**config.mk**
```make
export PLATFORM = ihp-sg13g2
export DESIGN_NAME = led_recv_flat
export DESIGN_NICKNAME = d
export VERILOG_FILES = /design/src/rtl/led_pkg.sv /design/src/rtl/led_recv_if.sv /design/src/rtl/led_sync_edge.sv /design/src/rtl/led_recv.sv /design/src/flat_wrapper.sv
export SDC_FILE = /design/constraint.sdc
export NUM_CORES = 1
export LEC_CHECK = 0
export BUFFER_PORTS_ARGS = -buffer_cell sg13g2_buf_4
export CAP_MARGIN = 25
export CORE_ASPECT_RATIO = 1.5
export CORE_MARGIN = 17
export CORE_UTILIZATION = 52
export CTS_CLUSTER_SIZE = 8
export DETAILED_ROUTE_END_ITERATION = 10
export HOLD_SLACK_MARGIN = 0.1
export PLACE_DENSITY = 0.8
export SLEW_MARGIN = 5
export SYNTH_ARGS = -nofsm -noshare
export SYNTH_HDL_FRONTEND = slang
export SYNTH_SLANG_ARGS = --single-unit
```
**constraint.sdc**
```tcl
create_clock -name clk -period 1 [get_ports clk]
set_input_delay 0.15 -clock clk [delete_from_list [all_inputs] [get_ports clk]]
set_output_delay 0.15 -clock clk [all_outputs]
set_load 0.05 [all_outputs]
```
**src/rtl/led_pkg.sv**
```systemverilog
// Shared types and constants for the LED serial link receiver.
package led_pkg;

  // Receiver FSM: waiting for a frame, or collecting bits of a frame.
  typedef enum logic {
    IDLE = 1'b0,
    RECV = 1'b1
  } rx_state_e;

  // Word width shared with the LED_send transmitter.
  localparam int LED_DATA_W = 128;

  // Default number of words expected per frame.
  localparam int LED_NUM_DEF = 4;

  // 8-bit increment that sticks at 255 instead of wrapping.
  function automatic logic [7:0] sat_inc8(input logic [7:0] v);
    return (v == 8'hFF) ? v : v + 8'd1;
  endfunction

endpackage

```
**src/rtl/led_recv_if.sv**
```systemverilog
// Output bundle of the LED link receiver.
//
// Handshake: data_valid and frame_done are single-cycle strobes with no
// back-pressure (there is no ready). A consumer must sample data_out and
// word_idx in the cycle data_valid is high, and word_cnt / frame_err in the
// cycle frame_done is high. The two strobes are never high together.
interface led_recv_if
  import led_pkg::*;
#(
  parameter int DATA_W = LED_DATA_W
);
  logic [DATA_W-1:0] data_out;
  logic              data_valid;
  logic [7:0]        word_idx;
  logic              frame_done;
  logic              frame_err;
  logic [7:0]        word_cnt;
  rx_state_e         state;

  modport master (
    output data_out, data_valid, word_idx, frame_done, frame_err, word_cnt, state
  );

  modport slave (
    input data_out, data_valid, word_idx, frame_done, frame_err, word_cnt, state
  );
endinterface

```
**src/rtl/led_sync_edge.sv**
```systemverilog
// Synchronizes cko/sdo into clk through identical flop chains so the two stay
// aligned, and flags a cko rising edge for one clk cycle.
module led_sync_edge #(
  parameter int SYNC_STAGES = 2
) (
  input  logic clk,
  input  logic rst,
  input  logic cko_i,
  input  logic sdo_i,
  output logic cko_rise,
  output logic sdo_s
);

  logic [SYNC_STAGES-1:0] cko_sr;
  logic [SYNC_STAGES-1:0] sdo_sr;
  logic                   cko_s;
  logic                   cko_d;

  assign cko_s    = cko_sr[SYNC_STAGES-1];
  assign sdo_s    = sdo_sr[SYNC_STAGES-1];
  assign cko_rise = cko_s & ~cko_d;

  // Synchronizer chains plus one delay stage on cko for edge detection.
  always_ff @(posedge clk) begin
    if (rst) begin
      cko_sr <= '0;
      sdo_sr <= '0;
      cko_d  <= 1'b0;
    end else begin
      cko_sr <= {cko_sr[SYNC_STAGES-2:0], cko_i};
      sdo_sr <= {sdo_sr[SYNC_STAGES-2:0], sdo_i};
      cko_d  <= cko_s;
    end
  end

endmodule

```
**src/rtl/led_recv.sv**
```systemverilog
// LED link receiver: shifts sdo in on each cko rising edge, rebuilds DATA_W
// bit words (MSB first) and delimits frames by an idle gap on cko.
module led_recv
  import led_pkg::*;
#(
  parameter int DATA_W      = LED_DATA_W,
  parameter int LED_NUM     = LED_NUM_DEF,
  parameter int IDLE_CNT    = 20,
  parameter int SYNC_STAGES = 2
) (
  input  logic     clk,
  input  logic     rstn,
  input  logic     cko_i,
  input  logic     sdo_i,
  led_recv_if.master rx
);

  localparam int BW = $clog2(DATA_W);
  localparam int IW = $clog2(IDLE_CNT + 1);

  logic              cko_rise;
  logic              sdo_s;
  rx_state_e         state;
  rx_state_e         state_nxt;
  logic [DATA_W-1:0] shreg;
  logic [BW-1:0]     bit_cnt;
  logic [IW-1:0]     idle_cnt;
  logic [7:0]        wcnt;
  logic              word_pend;
  logic              last_bit;
  logic              idle_hit;
  logic              frame_end;

  logic [DATA_W-1:0] data_out;
  logic              data_valid;
  logic [7:0]        word_idx;
  logic              frame_done;
  logic              frame_err;
  logic [7:0]        word_cnt;

  led_sync_edge #(.SYNC_STAGES(SYNC_STAGES)) u_sync (
    .clk      (clk),
    .rst      (rstn),
    .cko_i    (cko_i),
    .sdo_i    (sdo_i),
    .cko_rise (cko_rise),
    .sdo_s    (sdo_s)
  );

  assign last_bit = (bit_cnt == BW'(DATA_W - 1));
  assign idle_hit = (idle_cnt == IW'(IDLE_CNT));
  // An edge or a pending word completion both postpone the frame end.
  assign frame_end = (state == RECV) && idle_hit && !cko_rise && !word_pend;

  // FSM state register.
  always_ff @(posedge clk) begin
    if (rstn) state <= IDLE;
    else      state <= state_nxt;
  end

  // FSM next-state logic.
  always_comb begin
    state_nxt = state;
    case (state)
      IDLE: if (cko_rise)  state_nxt = RECV;
      RECV: if (frame_end) state_nxt = IDLE;
      default: state_nxt = IDLE;
    endcase
  end

  // Shift register, counters and registered output strobes.
  always_ff @(posedge clk) begin
    if (rstn) begin
      shreg      <= '0;
      bit_cnt    <= '0;
      idle_cnt   <= '0;
      wcnt       <= '0;
      word_pend  <= 1'b0;
      data_out   <= '0;
      data_valid <= 1'b0;
      word_idx   <= '0;
      frame_done <= 1'b0;
      frame_err  <= 1'b0;
      word_cnt   <= '0;
    end else begin
      data_valid <= 1'b0;
      frame_done <= 1'b0;

      if (cko_rise) shreg <= {shreg[DATA_W-2:0], sdo_s};

      // Publish a completed word one cycle after its last bit was shifted in.
      if (word_pend) begin
        word_pend  <= 1'b0;
        data_out   <= shreg;
        data_valid <= 1'b1;
        word_idx   <= wcnt;
        wcnt       <= sat_inc8(wcnt);
      end

      case (state)
        IDLE: begin
          bit_cnt  <= cko_rise ? BW'(1) : '0;
          idle_cnt <= '0;
          wcnt     <= '0;
        end
        RECV: begin
          if (cko_rise) begin
            idle_cnt <= '0;
            if (last_bit) begin
              bit_cnt   <= '0;
              word_pend <= 1'b1;
            end else begin
              bit_cnt <= bit_cnt + BW'(1);
            end
          end else if (!idle_hit) begin
            idle_cnt <= idle_cnt + IW'(1);
          end

          if (frame_end) begin
            frame_done <= 1'b1;
            word_cnt   <= wcnt;
            frame_err  <= (wcnt != 8'(LED_NUM)) || (bit_cnt != '0);
            bit_cnt    <= '0;
            idle_cnt   <= '0;
            wcnt       <= '0;
          end
        end
        default: ;
      endcase
    end
  end

  assign rx.data_out   = data_out;
  assign rx.data_valid = data_valid;
  assign rx.word_idx   = word_idx;
  assign rx.frame_done = frame_done;
  assign rx.frame_err  = frame_err;
  assign rx.word_cnt   = word_cnt;
  assign rx.state      = state;

endmodule

```
**src/flat_wrapper.sv**
```systemverilog
// flat-port wrapper written by rule: the top's interface ports become plain ports
module led_recv_flat import led_pkg::*;
#(
  parameter int DATA_W      = LED_DATA_W,
  parameter int LED_NUM     = LED_NUM_DEF,
  parameter int IDLE_CNT    = 20,
  parameter int SYNC_STAGES = 2
)
  (clk, rstn, cko_i, sdo_i, rx_data_out, rx_data_valid, rx_word_idx, rx_frame_done, rx_frame_err, rx_word_cnt, rx_state);
  led_recv_if #(.DATA_W(DATA_W)) rx_i ();
  input  logic clk;
  input  logic rstn;
  input  logic cko_i;
  input  logic sdo_i;
  output wire logic [$bits(rx_i.data_out)-1:0] rx_data_out;
  output wire logic [$bits(rx_i.data_valid)-1:0] rx_data_valid;
  output wire logic [$bits(rx_i.word_idx)-1:0] rx_word_idx;
  output wire logic [$bits(rx_i.frame_done)-1:0] rx_frame_done;
  output wire logic [$bits(rx_i.frame_err)-1:0] rx_frame_err;
  output wire logic [$bits(rx_i.word_cnt)-1:0] rx_word_cnt;
  output wire logic [$bits(rx_i.state)-1:0] rx_state;
  assign rx_data_out = rx_i.data_out;
  assign rx_data_valid = rx_i.data_valid;
  assign rx_word_idx = rx_i.word_idx;
  assign rx_frame_done = rx_i.frame_done;
  assign rx_frame_err = rx_i.frame_err;
  assign rx_word_cnt = rx_i.word_cnt;
  assign rx_state = rx_i.state;
  led_recv #(.DATA_W(DATA_W), .LED_NUM(LED_NUM), .IDLE_CNT(IDLE_CNT), .SYNC_STAGES(SYNC_STAGES)) u_core (.clk(clk), .rstn(rstn), .cko_i(cko_i), .sdo_i(sdo_i), .rx(rx_i));
endmodule
```
# ---- Word-level counts from Yosys, hierarchy flattened
# Index checks and enable logic that the tools add are counted.
dict set report word_totals {
  elab_cells 60
  out_inout_bits 148
  reg_bits 302
  in_bits 4
}
dict set report op_classes {
  bitwise 4
  muxes 19
  n_addsub 3
  reduce_logical 11
  eq_ne 8
}
# op count
set ops {}
lappend ops {{2-to-1 mux 8 bit} 3}
lappend ops {{2-to-1 mux 7 bit} 3}
lappend ops {{one-hot mux 8 bit (2 select lines)} 1}
lappend ops {{2-to-1 mux 5 bit} 3}
lappend ops {{one-hot mux 7 bit (2 select lines)} 1}
lappend ops {{one-hot mux 5 bit (2 select lines)} 1}
lappend ops {{adder 8 x 1 -> 8 bit, second input constant} 1}
lappend ops {{equality test 8 bit, second input constant} 1}
lappend ops {{inequality test 8 x 3 -> 1 bit, second input constant} 1}
lappend ops {{adder 7 x 1 -> 7 bit, second input constant} 1}
lappend ops {{equality test 7 bit, second input constant} 1}
lappend ops {{nonzero test 7 bit} 1}
lappend ops {{2-to-1 mux 1 bit} 6}
lappend ops {{inequality test 3 bit, second input constant} 2}
lappend ops {{adder 5 x 1 -> 5 bit, second input constant} 1}
lappend ops {{equality test 5 bit, second input constant} 1}
lappend ops {{inequality test 4 x 3 -> 1 bit, second input constant} 1}
lappend ops {{AND reduction 2 bit} 2}
lappend ops {{logical AND 1 bit} 3}
lappend ops {{inequality test 3 x 2 -> 1 bit, second input constant} 1}
lappend ops {{NOT 1 bit} 3}
lappend ops {{OR reduction 3 bit} 1}
lappend ops {{logical NOT 1 bit} 2}
lappend ops {{one-hot mux 1 bit (2 select lines)} 1}
lappend ops {{3 further kinds} 3}

# ---- Depth between registers and ports, before layout
# Gate-level depths: netlist of run 1.
dict set report depth {
  ltp_word 7
  ltp_mapped 7
  depth_no_buf 4
}

# ---- Modules after synthesis
# Synthesis of run 1 repeated with hierarchy kept, for this count alone.
dict set report hier_totals {
  cells_unflattened 1337
  hier_area_um2 23543.7
}
# mod seq_area_each_um2 area_per_inst_um2 cells_per_inst instances
set modules_own_cells {}
lappend modules_own_cells {led_recv 14549.7 23229.8 1325 1}
lappend modules_own_cells {led_sync_edge 244.9 313.9 12 1}

# ---- Worst setup path after synthesis of run 1
# Ideal clock, no wire load.
dict set report synth_path {
  path_kind {reg-to-reg}
  startpoint {register u_core.state, in the netlist u_core.rx.state}
  endpoint {register u_core.bit_cnt[4]}
  n_path_buf 3
  t_required_ns 0.862
  setup_ns 0.138
  arrival_time_ns 0.924
  stages_incl_launch_ff 7
  path_slack_ns -0.062
  period_less_slack_ns 1.062
  path_cell_list {dfrbpq_1 buf_2 nor2b_1 o21ai_1 buf_4 buf_16 a221oi_1}
}
dict set report synth_between {
  elab_chain_len 5
  elab_cells_between_ends 7
  classes_between {eq/ne (1); mux (2); bitwise (1); reduce/logical (3)}
}
# element line
set synth_lines {}
lappend synth_lines {{start, declared} led_recv.sv:23} ;# rx_state_e state;
lappend synth_lines {{start signal, assigned} led_recv.sv:58} ;# else state <= state_nxt;
lappend synth_lines {{logical AND 1 bit (3 in series)} led_recv.sv:53} ;# assign frame_end = (state == RECV) && idle_hit && !cko_rise && !word_pend;
lappend synth_lines {{2-to-1 mux 7 bit} led_recv.sv:119} ;# if (frame_end) begin
lappend synth_lines {{one-hot mux 7 bit (2 select lines)} led_recv.sv:100} ;# case (state)
lappend synth_lines {{end signal, assigned} led_recv.sv:102} ;# bit_cnt <= cko_rise ? BW'(1) : '0;
lappend synth_lines {{end signal, assigned} led_recv.sv:113} ;# bit_cnt <= bit_cnt + BW'(1);
lappend synth_lines {{end, declared} led_recv.sv:26} ;# logic [BW-1:0] bit_cnt;
# Several ways; a longest one is shown, not always the timed one.
# A chain may end at the register's enable or synchronous reset.

# ---- Final worst setup path of run 1
dict set report layout_path {
  startpoint {register u_core.idle_cnt[3]}
  endpoint {register u_core.word_cnt[5], in the netlist u_core.rx.word_cnt[5]}
}
dict set report layout_between {
  elab_chain_len 5
}
# element line
set layout_lines {}
lappend layout_lines {{start, declared} led_recv.sv:27} ;# logic [IW-1:0] idle_cnt;
lappend layout_lines {{start signal, assigned} led_recv.sv:116} ;# idle_cnt <= idle_cnt + IW'(1);
lappend layout_lines {{equality test 5 bit} led_recv.sv:51} ;# assign idle_hit = (idle_cnt == IW'(IDLE_CNT));
lappend layout_lines {{logical AND 1 bit (3 in series)} led_recv.sv:53}
lappend layout_lines {{AND reduction 2 bit (no line)} --}
lappend layout_lines {{end signal, assigned} led_recv.sv:121} ;# word_cnt <= wcnt;
lappend layout_lines {{end, declared} led_recv.sv:39} ;# logic [7:0] word_cnt;
# Every way passes these cells.

==> results of run 1 <==
cell usage in the layout, fill, tap and decap left out, types with 2 or more instances in the layout:
cell / count
or2_1: 2
nor2_1: 10
nor4_1: 5
nor2_2: 3
a21oi_2: 14
nand4_1: 7
xor2_1: 4
nand2_1: 396
and3_1: 2
buf_16: 40
dlygate4sd3_1: 2
buf_1: 112
buf_4: 161
tiehi: 302
nand2_2: 5
and2_1: 3
nand3_1: 11
inv_1: 6
a221oi_1: 3
o21ai_1: 20
nor2b_1: 8
a21oi_1: 269
dfrbpq_2: 3
nand2b_1: 137
buf_8: 46
nor3_2: 4
nor3_1: 7
buf_2: 50
nand2b_2: 3
dfrbpq_1: 299
and4_1: 5
nor4_2: 2
synth_stat cells:
cell type | instances | share of area (%)
and3_1 | 2 | 0.11
xor2_1 | 4 | 0.25
inv_1 | 6 | 0.14
buf_16 | 1 | 0.19
nand2_1 | 400 | 12
nand2b_1 | 138 | 5.3
o21ai_1 | 20 | 0.77
nor2_1 | 11 | 0.34
nand2_2 | 1 | 0.046
buf_8 | 1 | 0.10
buf_4 | 6 | 0.37
nor3_1 | 11 | 0.42
or2_1 | 2 | 0.077
a221oi_1 | 3 | 0.18
nor2_2 | 2 | 0.092
a21o_1 | 1 | 0.054
buf_1 | 73 | 2.2
nand4_1 | 7 | 0.32
a21oi_1 | 278 | 11
nor4_1 | 7 | 0.32
nor2b_1 | 9 | 0.35
buf_2 | 34 | 1.3
dfrbpq_1 | 302 | 63
nand2b_2 | 2 | 0.12
xnor2_1 | 1 | 0.061
tiehi | 1 | 0.031
or4_1 | 1 | 0.061
a21oi_2 | 5 | 0.31
nand3_1 | 11 | 0.42
and2_1 | 3 | 0.12
and4_1 | 5 | 0.31
metal layers:
layer,vias up,GRT usage (%),part of all wire (%)
Metal1,5564,-,-
Metal2,4568,24.2,58
Metal3,173,13.0,39
Metal4,2,0.0285,2.2
Metal5,-,0,0.0072
worst max-delay path: cells and delay by family, from the launching register on:
kind,cells,cell delay [ps]
AOI/OAI and AO/OA,1,90
DFF,1,170
and+or+nand+nor,3,330
buffers and inverters,3,320
state kept, by name, indices dropped and copies added (netlist names):
| register | cells |
|---|---|
| u_core.bit_cnt | 7 |
| u_core.idle_cnt | 5 |
| u_core.rx.data_out | 128 |
| u_core.rx.data_valid | 1 |
| u_core.rx.frame_done | 1 |
| u_core.rx.frame_err | 1 |
| u_core.rx.state | 1 |
| u_core.rx.word_cnt | 8 |
| u_core.rx.word_idx | 8 |
| u_core.shreg | 128 |
| u_core.u_sync.cko_d | 1 |
| u_core.u_sync.cko_sr | 2 |
| u_core.u_sync.sdo_sr | 2 |
| u_core.wcnt | 8 |
| u_core.word_pend | 1 |
cells by family (layout without fill, tap and decap cells):
kind of cell	after synthesis	count (layout)	share of synthesized area, %
AOI/OAI and AO/OA	307	307	12.0
xor gates and xnor gates	5	5	0.307
buffers and inverters	121	418	4.35
DFF	302	302	62.6
other	1	302	0.0307
and+or+nand+nor	612	612	20.7
worst max path at each step:
| stage | startpoint | endpoint | slack (ps) | cells past startpoint |
|---|---|---|---|---|
| global route | u_core.idle_cnt[4] | u_core.rx.word_cnt[5] | -130 | 7 |
| detailed placement | u_core.u_sync.cko_sr[1] | u_core.shreg[59] | -150 | 7 |
| global placement | u_core.idle_cnt[3] | u_core.wcnt[5] | 9 | 5 |
| finish | u_core.idle_cnt[3] | u_core.rx.word_cnt[5] | -40 | 7 |
| CTS | u_core.idle_cnt[1] | u_core.rx.word_cnt[7] | -7 | 6 |
| floorplan | u_core.idle_cnt[3] | u_core.bit_cnt[3] | -5 | 7 |
per-stage QoR:
| step | cells | total power, mW | area (um^2) | setup WS [ps] |
|---|---|---|---|---|
| 2_1_floorplan | 1649 | 16.8 | 25800 | -4.63 |
| 3_3_place_gp | 1881 | 17.0 | 29000 | 9.32 |
| 3_5_place_dp | 1884 | 17.0 | 29100 | -147 |
| 4_1_cts | 1942 | 26.9 | 31200 | -7.14 |
| 5_1_grt | 1946 | 27.4 | 31500 | -125 |
| 6_report | 1946 | 26.8 | 31500 | -43.7 |
power by group:
group | internal (mW) | total [mW] | switching [mW]
Combinational | 0.180 | 0.559 | 0.379
Sequential | 16.4 | 16.4 | 0.00759
Clock | 6.46 | 9.83 | 3.38
Total | 23.0 | 26.8 | 3.76
cell type report:
| type | count | share of cell area, % |
|---|---|---|
| Sequential cell | 302 | 47.0 |
| Multi-Input combinational cell | 924 | 25.2 |
| Timing Repair Buffer | 362 | 14.3 |
| Tie cell | 302 | 6.96 |
| Clock buffer | 49 | 6.44 |
| Inverter | 6 | 0.104 |
| Clock inverter | 1 | 0.0230 |
what timing repair did:
item	4_1_cts	5_1_grt
hold buffers	2	0
setup buffers	6	4
cloned	0	0
pin swaps	4	14
endpoints found under the setup margin	83	161
resized for setup	14	51
hold endpoints to repair	2	0
==> impl_metrics.tcl, run 1 <==
set metrics [dict create \
    grt_max_degree 9 \
    grt_use_total_pct 9.01 \
    ant_nets 0 \
    violations "negative setup slack" \
    wire_per_inst_um 21.5 \
    diodes 0 \
    worstSetupPathType "reg -> reg" \
    initialDrtViolationCount 437 \
    cpMaxStageDelayCell "dfrbpq_1" \
    dieWidth_um 208 \
    taps 0 \
    tritoncts "done" \
    antenna_found_initial 0 \
    cpPeakStageDelay_ps 170 \
    cp_cell_sequence "nand2b_2 -> buf_2 -> nor4_2 -> buf_2 -> buf_8 -> nand3_1 -> a21oi_1" \
    period_needed_ps 1040 \
    cts_htree_levels 3 \
    num_vias 10300 \
    grt_pass1_vias 10600 \
    rrSetupSlack_ps -40 \
    coreArea_um2 44500 \
    multiInputGateArea_um2 7920 \
    drt-metal2-wl_um 24400 \
    setup_viol 20 \
    gp_congestion 0.483 \
    hp-start "rstn" \
    seq_area_um2 14800 \
    regToRegEndpoint "u_core.rx.word_cnt[5]" \
    wl_metal3_um 16500 \
    rows 68 \
    setup_ws_ps -43.7 \
    start_util_pct 53.0 \
    overflow 0 \
    syn2layout_area_growth_pct 33.3 \
    remaining_drc_errors 0 \
    rsz0062_at_grt "true" \
    io_pins 152 \
    avgSynthCellArea_um2 17.5 \
    max_cap_viol_count 0 \
    report.final.slew_viol_count 0 \
    grt_pass1_wl_um 67300 \
    power.density_nw_per_um2 851 \
    ys_ff_latch 302 \
    reg2reg_from "u_core.idle_cnt[3]" \
    skew_ps 6.69 \
    ys_seq_area_share_pct 62.6 \
    ir_drop_mv 10.0 \
    worst_path_most_repeated_cell "buf_2" \
    end_kind "flip-flop" \
    r2r_cells 7 \
    status "finished with violations" \
    leakage_nw 1030 \
    vias_per_cell 5.30 \
    metal4_length_um 928 \
    cp.arrival_ps 1210 \
    clockRootBuffer "buf_8" \
    period_share_pct 104 \
    worstHoldPathCells 4 \
    io_buffer_count 151 \
    ys_types 31 \
    ys_warn_count 1 \
    clock_path_buffers 3 \
    hpwl_um 31600 \
    hold_class "in -> reg" \
    synth_area_um2 23600 \
    worst-endpoint-required_ps 1170 \
    setup_tns_ps -329 \
    wirelength_um 41800 \
    clock_latency_ps 300 \
    startpoint_type "flip-flop" \
    path_max_fanout 8 \
    hold_path_end "u_core.shreg[59]" \
    clock_sinks 302 \
    finalHoldViolations 0 \
    drv_fanout 0 \
    slew_headroom_pct 92.1 \
    worst_pin_slew_ps 199 \
    fin_util_pct 70.7 \
    fillers 1997 \
    holdWs_ps 186 \
    clk_pin_slew_ps 30 \
    synthCells 1348 \
    die_h_um 295 \
    firstDrtPassIters 4 \
    fin_nets 1949 \
    die_area_um2 61400 \
    numCtsBuffers 47 \
    max_freq_mhz 958 \
    drive_gt1_share_pct 17.1 \
]
Power figures use the tool's default switching activity.
==> run 2: changes to the inputs <==
Settings changed: CORE_UTILIZATION 52 to 55, PLACE_DENSITY 0.8 to 0.81.
Clock period 1 ns to 1.3 ns, I/O delays scaled along.
==> impl_metrics.tcl, run 2 (synthesis gave the netlist of run 1 again) <==
set metrics [dict create \
    setup_ws_ps 123 \
    regToRegEndpoint "u_core.shreg[55]" \
    remaining_drc_errors 0 \
    tritoncts "done" \
    clock_sinks 302 \
    grt_pass1_vias 10200 \
    reg.largest.list "u_core.rx.data_out (128), u_core.shreg (128)" \
    postCtsSetupBuffers 0 \
    setup_viol 0 \
    wirelength_um 40500 \
    fin_util_pct 72.5 \
    period_share_pct 90.5 \
    max_cap_viol_count 0 \
    cp.arrival_ps 1350 \
    final_cells 1904 \
    fin_nets 1907 \
    reg2reg_from "u_core.u_sync.cko_sr[1]" \
    worst_path_most_repeated_cell "buf_1" \
    coreArea_um2 42000 \
    crit_buf_inv 2 \
    io_pins 152 \
    drv_fanout 0 \
    ant_nets 0 \
    rows 66 \
    firstDrtPassIters 5 \
    crit_start "u_core.u_sync.cko_sr[1]" \
    final_common_cell "nand2_1" \
    cpMaxStageDelayCell "nor2b_1" \
    antenna_found_initial 0 \
    diodes 0 \
    skew_ps 9.37 \
    die_h_um 288 \
    setup_tns_ps 0 \
    drive_gt1_share_pct 12.4 \
    period_needed_ps 1180 \
    status "completed" \
    dp_worst_setup_slack_ps 138 \
    vias_per_cell 5.32 \
    hold_class "reg -> reg" \
    hpwl_um 30800 \
    power.density_nw_per_um2 673 \
    rsz0062_at_grt "false" \
    layout_common_cells "nand2_1, dfrbpq_1, tiehi, a21oi_1, buf_4" \
    end_kind "flip-flop" \
    r2r_cells 5 \
    multiInputGateArea_um2 7790 \
    worstSetupPathType "reg -> reg" \
    start_util_pct 56.2 \
    holdWs_ps 262 \
    slew_headroom_pct 88.8 \
    clockRootBuffer "buf_8" \
    cts_htree_levels 3 \
    clk_pin_slew_ps 30 \
    clock_path_buffers 3 \
    metal4_length_um 1010 \
    worst_pin_slew_ps 281 \
    io_buffer_count 151 \
    die_area_um2 58500 \
    leakage_nw 916 \
    path_max_fanout 8 \
    grt_pass1_wl_um 64900 \
    rrSetupSlack_ps 120 \
    num_vias 10100 \
    gp_congestion 0.486 \
    finalHoldViolations 0 \
    initialDrtViolationCount 541 \
    worst-endpoint-required_ps 1470 \
    place_inst 1851 \
    cpPeakStageDelay_ps 260 \
    wl_metal3_um 16100 \
    report.final.slew_viol_count 0 \
    taps 0 \
    cp_cell_sequence "nor2b_1 -> buf_1 -> buf_1 -> nand2_1 -> a21oi_1" \
    overflow 0 \
    crit_cells 5 \
    ir_drop_mv 23.2 \
    grt_max_degree 9 \
    seq_area_um2 14800 \
    max_freq_mhz 850 \
    startpoint_type "flip-flop" \
    numCtsBuffers 47 \
    syn2layout_area_growth_pct 28.9 \
    crit_family "buffers and inverters" \
    drt-metal2-wl_um 23300 \
    wire_per_inst_um 21.2 \
    crit_end "u_core.shreg[55]" \
    clock_latency_ps 300 \
    fillers 1857 \
    dieWidth_um 203 \
    grt_use_total_pct 9.18 \
]
==> run 2: cell count changes in the layout (fill, tap and decap cells not counted), sizes merged <==
cell,change
buf,-43
dlygate4sd3,+1
==> run 2: metrics by stage <==
step | power (mW) | area, um^2
6_report | 20.5 | 30500
5_1_grt | 20.9 | 30500
4_1_cts | 20.6 | 30500
3_5_place_dp | 13.0 | 28400
3_3_place_gp | 13.0 | 28400
2_1_floorplan | 12.9 | 25800
==> run 2: layout make-up <==
cell class	instances	share of cell area [%]
clock buffer	49	6.65
timing repair buffer	320	11.8
multi-input combinational	924	25.6
sequential	302	48.6
clock inverter	1	0.0238
inverter	6	0.107
tie	302	7.20
==> run 2: worst min-delay path by stage <==
stage          cells past startpoint  slack [ps]                      end                    start
2_1_floorplan                      1         250  u_core.u_sync.cko_sr[1]  u_core.u_sync.cko_sr[0]
3_3_place_gp                       1         260  u_core.u_sync.sdo_sr[1]  u_core.u_sync.sdo_sr[0]
3_5_place_dp                       1         260  u_core.u_sync.sdo_sr[1]  u_core.u_sync.sdo_sr[0]
4_1_cts                            1         260  u_core.u_sync.cko_sr[1]  u_core.u_sync.cko_sr[0]
5_1_grt                            1         270  u_core.u_sync.cko_sr[1]  u_core.u_sync.cko_sr[0]
6_report                           1         260  u_core.u_sync.sdo_sr[1]  u_core.u_sync.sdo_sr[0]
==> run 2: per-layer routing <==
layer	track usage [%]	part of all wire, %	up-vias
Metal5	0	0.082	-
Metal4	0.0386	2.5	4
Metal3	12.6	40	205
Metal2	25.8	58	4453
Metal1	-	-	5469
==> run 2: power by group <==
group / switching, mW / internal, mW
Sequential: 0.00596 / 12.6
Clock: 2.57 / 4.97
Combinational: 0.275 / 0.0778
Total: 2.85 / 17.6
==> run 2: what timing repair did <==
action                                 4_1_cts  5_1_grt
endpoints found under the hold margin        3        0
hold buffers                                 3        0
resized for setup                            0        0
==> run 3: changes to the inputs <==
Settings changed: CTS_BUF_LIST set to sg13g2_buf_4.
==> impl_metrics.tcl, run 3 (synthesis gave the netlist of run 1 again) <==
set metrics [dict create \
    grtUsagemetal2_pct 25.0 \
    wire_per_inst_um 20.6 \
    drv_fanout 0 \
    clock_latency_ps 390 \
    cts_htree_levels 3 \
    fin_area_um2 29400 \
    period_needed_ps 1180 \
    postCtsSetupBuffers 0 \
    die_h_um 288 \
    leakage_nw 925 \
    finalPower_mw 16.7 \
    startpoint_type "flip-flop" \
    worstSetupPathType "reg -> reg" \
    multiInputGateArea_um2 7790 \
    start_util_pct 56.2 \
    syn2layout_area_growth_pct 24.5 \
    grt_use_total_pct 9.01 \
    cp.arrival_ps 1440 \
    wirelength_um 39900 \
    max_freq_mhz 848 \
    gp_congestion 0.486 \
    reg.largest.list "u_core.rx.data_out (128), u_core.shreg (128)" \
    hpwl_um 30800 \
    rsz0062_at_grt "false" \
    fillers 2018 \
    grt_max_degree 9 \
    fin_nets 1917 \
    cts-resized-gates 0 \
    finalHoldViolations 0 \
    clk_pin_slew_ps 50 \
    hold_class "reg -> reg" \
    path_max_fanout 8 \
    worst-endpoint-required_ps 1560 \
    coreArea_um2 42000 \
    power.density_nw_per_um2 567 \
    firstDrtPassIters 5 \
    layout_common_cells "nand2_1, dfrbpq_1, tiehi, a21oi_1, buf_4" \
    io_buffer_count 151 \
    end_kind "flip-flop" \
    numCtsBuffers 57 \
    status "completed" \
    clockRootBuffer "buf_4" \
    ant_nets 0 \
    dieWidth_um 203 \
    drive_gt1_share_pct 12.8 \
    antenna_found_initial 0 \
    hold_buffers 3 \
    period_share_pct 90.7 \
    clock_sinks 302 \
    busiest_layer "Metal2" \
    max_cap_viol_count 0 \
    setup_viol 0 \
    io_pins 152 \
    tritoncts "done" \
    num_vias 10100 \
    gr-usage-metal3_pct 12.6 \
    clock_path_buffers 3 \
    worst_pin_slew_ps 274 \
    remaining_drc_errors 0 \
    placed_area_um2 28400 \
    diodes 0 \
    seq_area_um2 14800 \
    overflow 0 \
    vias_per_cell 5.18 \
    rows 66 \
    skew_ps 14.3 \
    holdWs_ps 270 \
    initialDrtViolationCount 546 \
    die_area_um2 58500 \
    taps 0 \
    setup_tns_ps 0 \
    metal4_usage_pct 0.0540 \
    slew_headroom_pct 89.1 \
    report.final.slew_viol_count 0 \
    final_common_cell "nand2_1" \
    ir_drop_mv 9.07 \
    grt_pass1_vias 10200 \
    grt_pass1_wl_um 64100 \
]
## run 3: cell type report
class / instances / area share (%)
clock inverters: 29 / 0.567
repair buffers: 320 / 12.3
flip-flops and latches: 302 / 50.3
tie cells: 302 / 7.45
multi-input cells: 924 / 26.5
inverters: 6 / 0.111
clock buffers: 57 / 2.81
## run 3: critical path, cell delays in order (launching register included)
cell      delay (ps)
dfrbpq_1         200
nor2b_1          270
buf_1            220
buf_1            200
nand2_1           90
a21oi_1           80
## run 3: power breakdown
part	switching (mW)	internal (mW)	total (mW)
logic	0.273	0.0777	0.351
registers	0.00605	12.5	12.5
clock network	2.11	1.69	3.80
## run 3: path summary, 6_finish.rpt
check	from	endpoint	slack (ps)	depth (start not counted)
worst min register to register	u_core.u_sync.cko_sr[0]	u_core.u_sync.cko_sr[1]	270	1
worst max-delay path	u_core.u_sync.cko_sr[1]	u_core.shreg[55]	120	5
worst max register to register	u_core.u_sync.cko_sr[1]	u_core.shreg[55]	120	5
worst min-delay path	u_core.u_sync.cko_sr[0]	u_core.u_sync.cko_sr[1]	270	1
## run 3: layer usage
layer	vias up	wire, um
Metal5	-	6
Metal4	2	732
Metal3	139	16100
Metal2	4399	23100
Metal1	5517	-
## run 3: stage by stage
stage	utilization, %	setup WS, ps	std cells
final	70.0	121	1940
after global placement	67.5	184	1851
after detailed placement	67.5	138	1851
after floorplan	-	238	1649
after global routing	70.0	13.9	1940
after CTS	70.0	121	1940
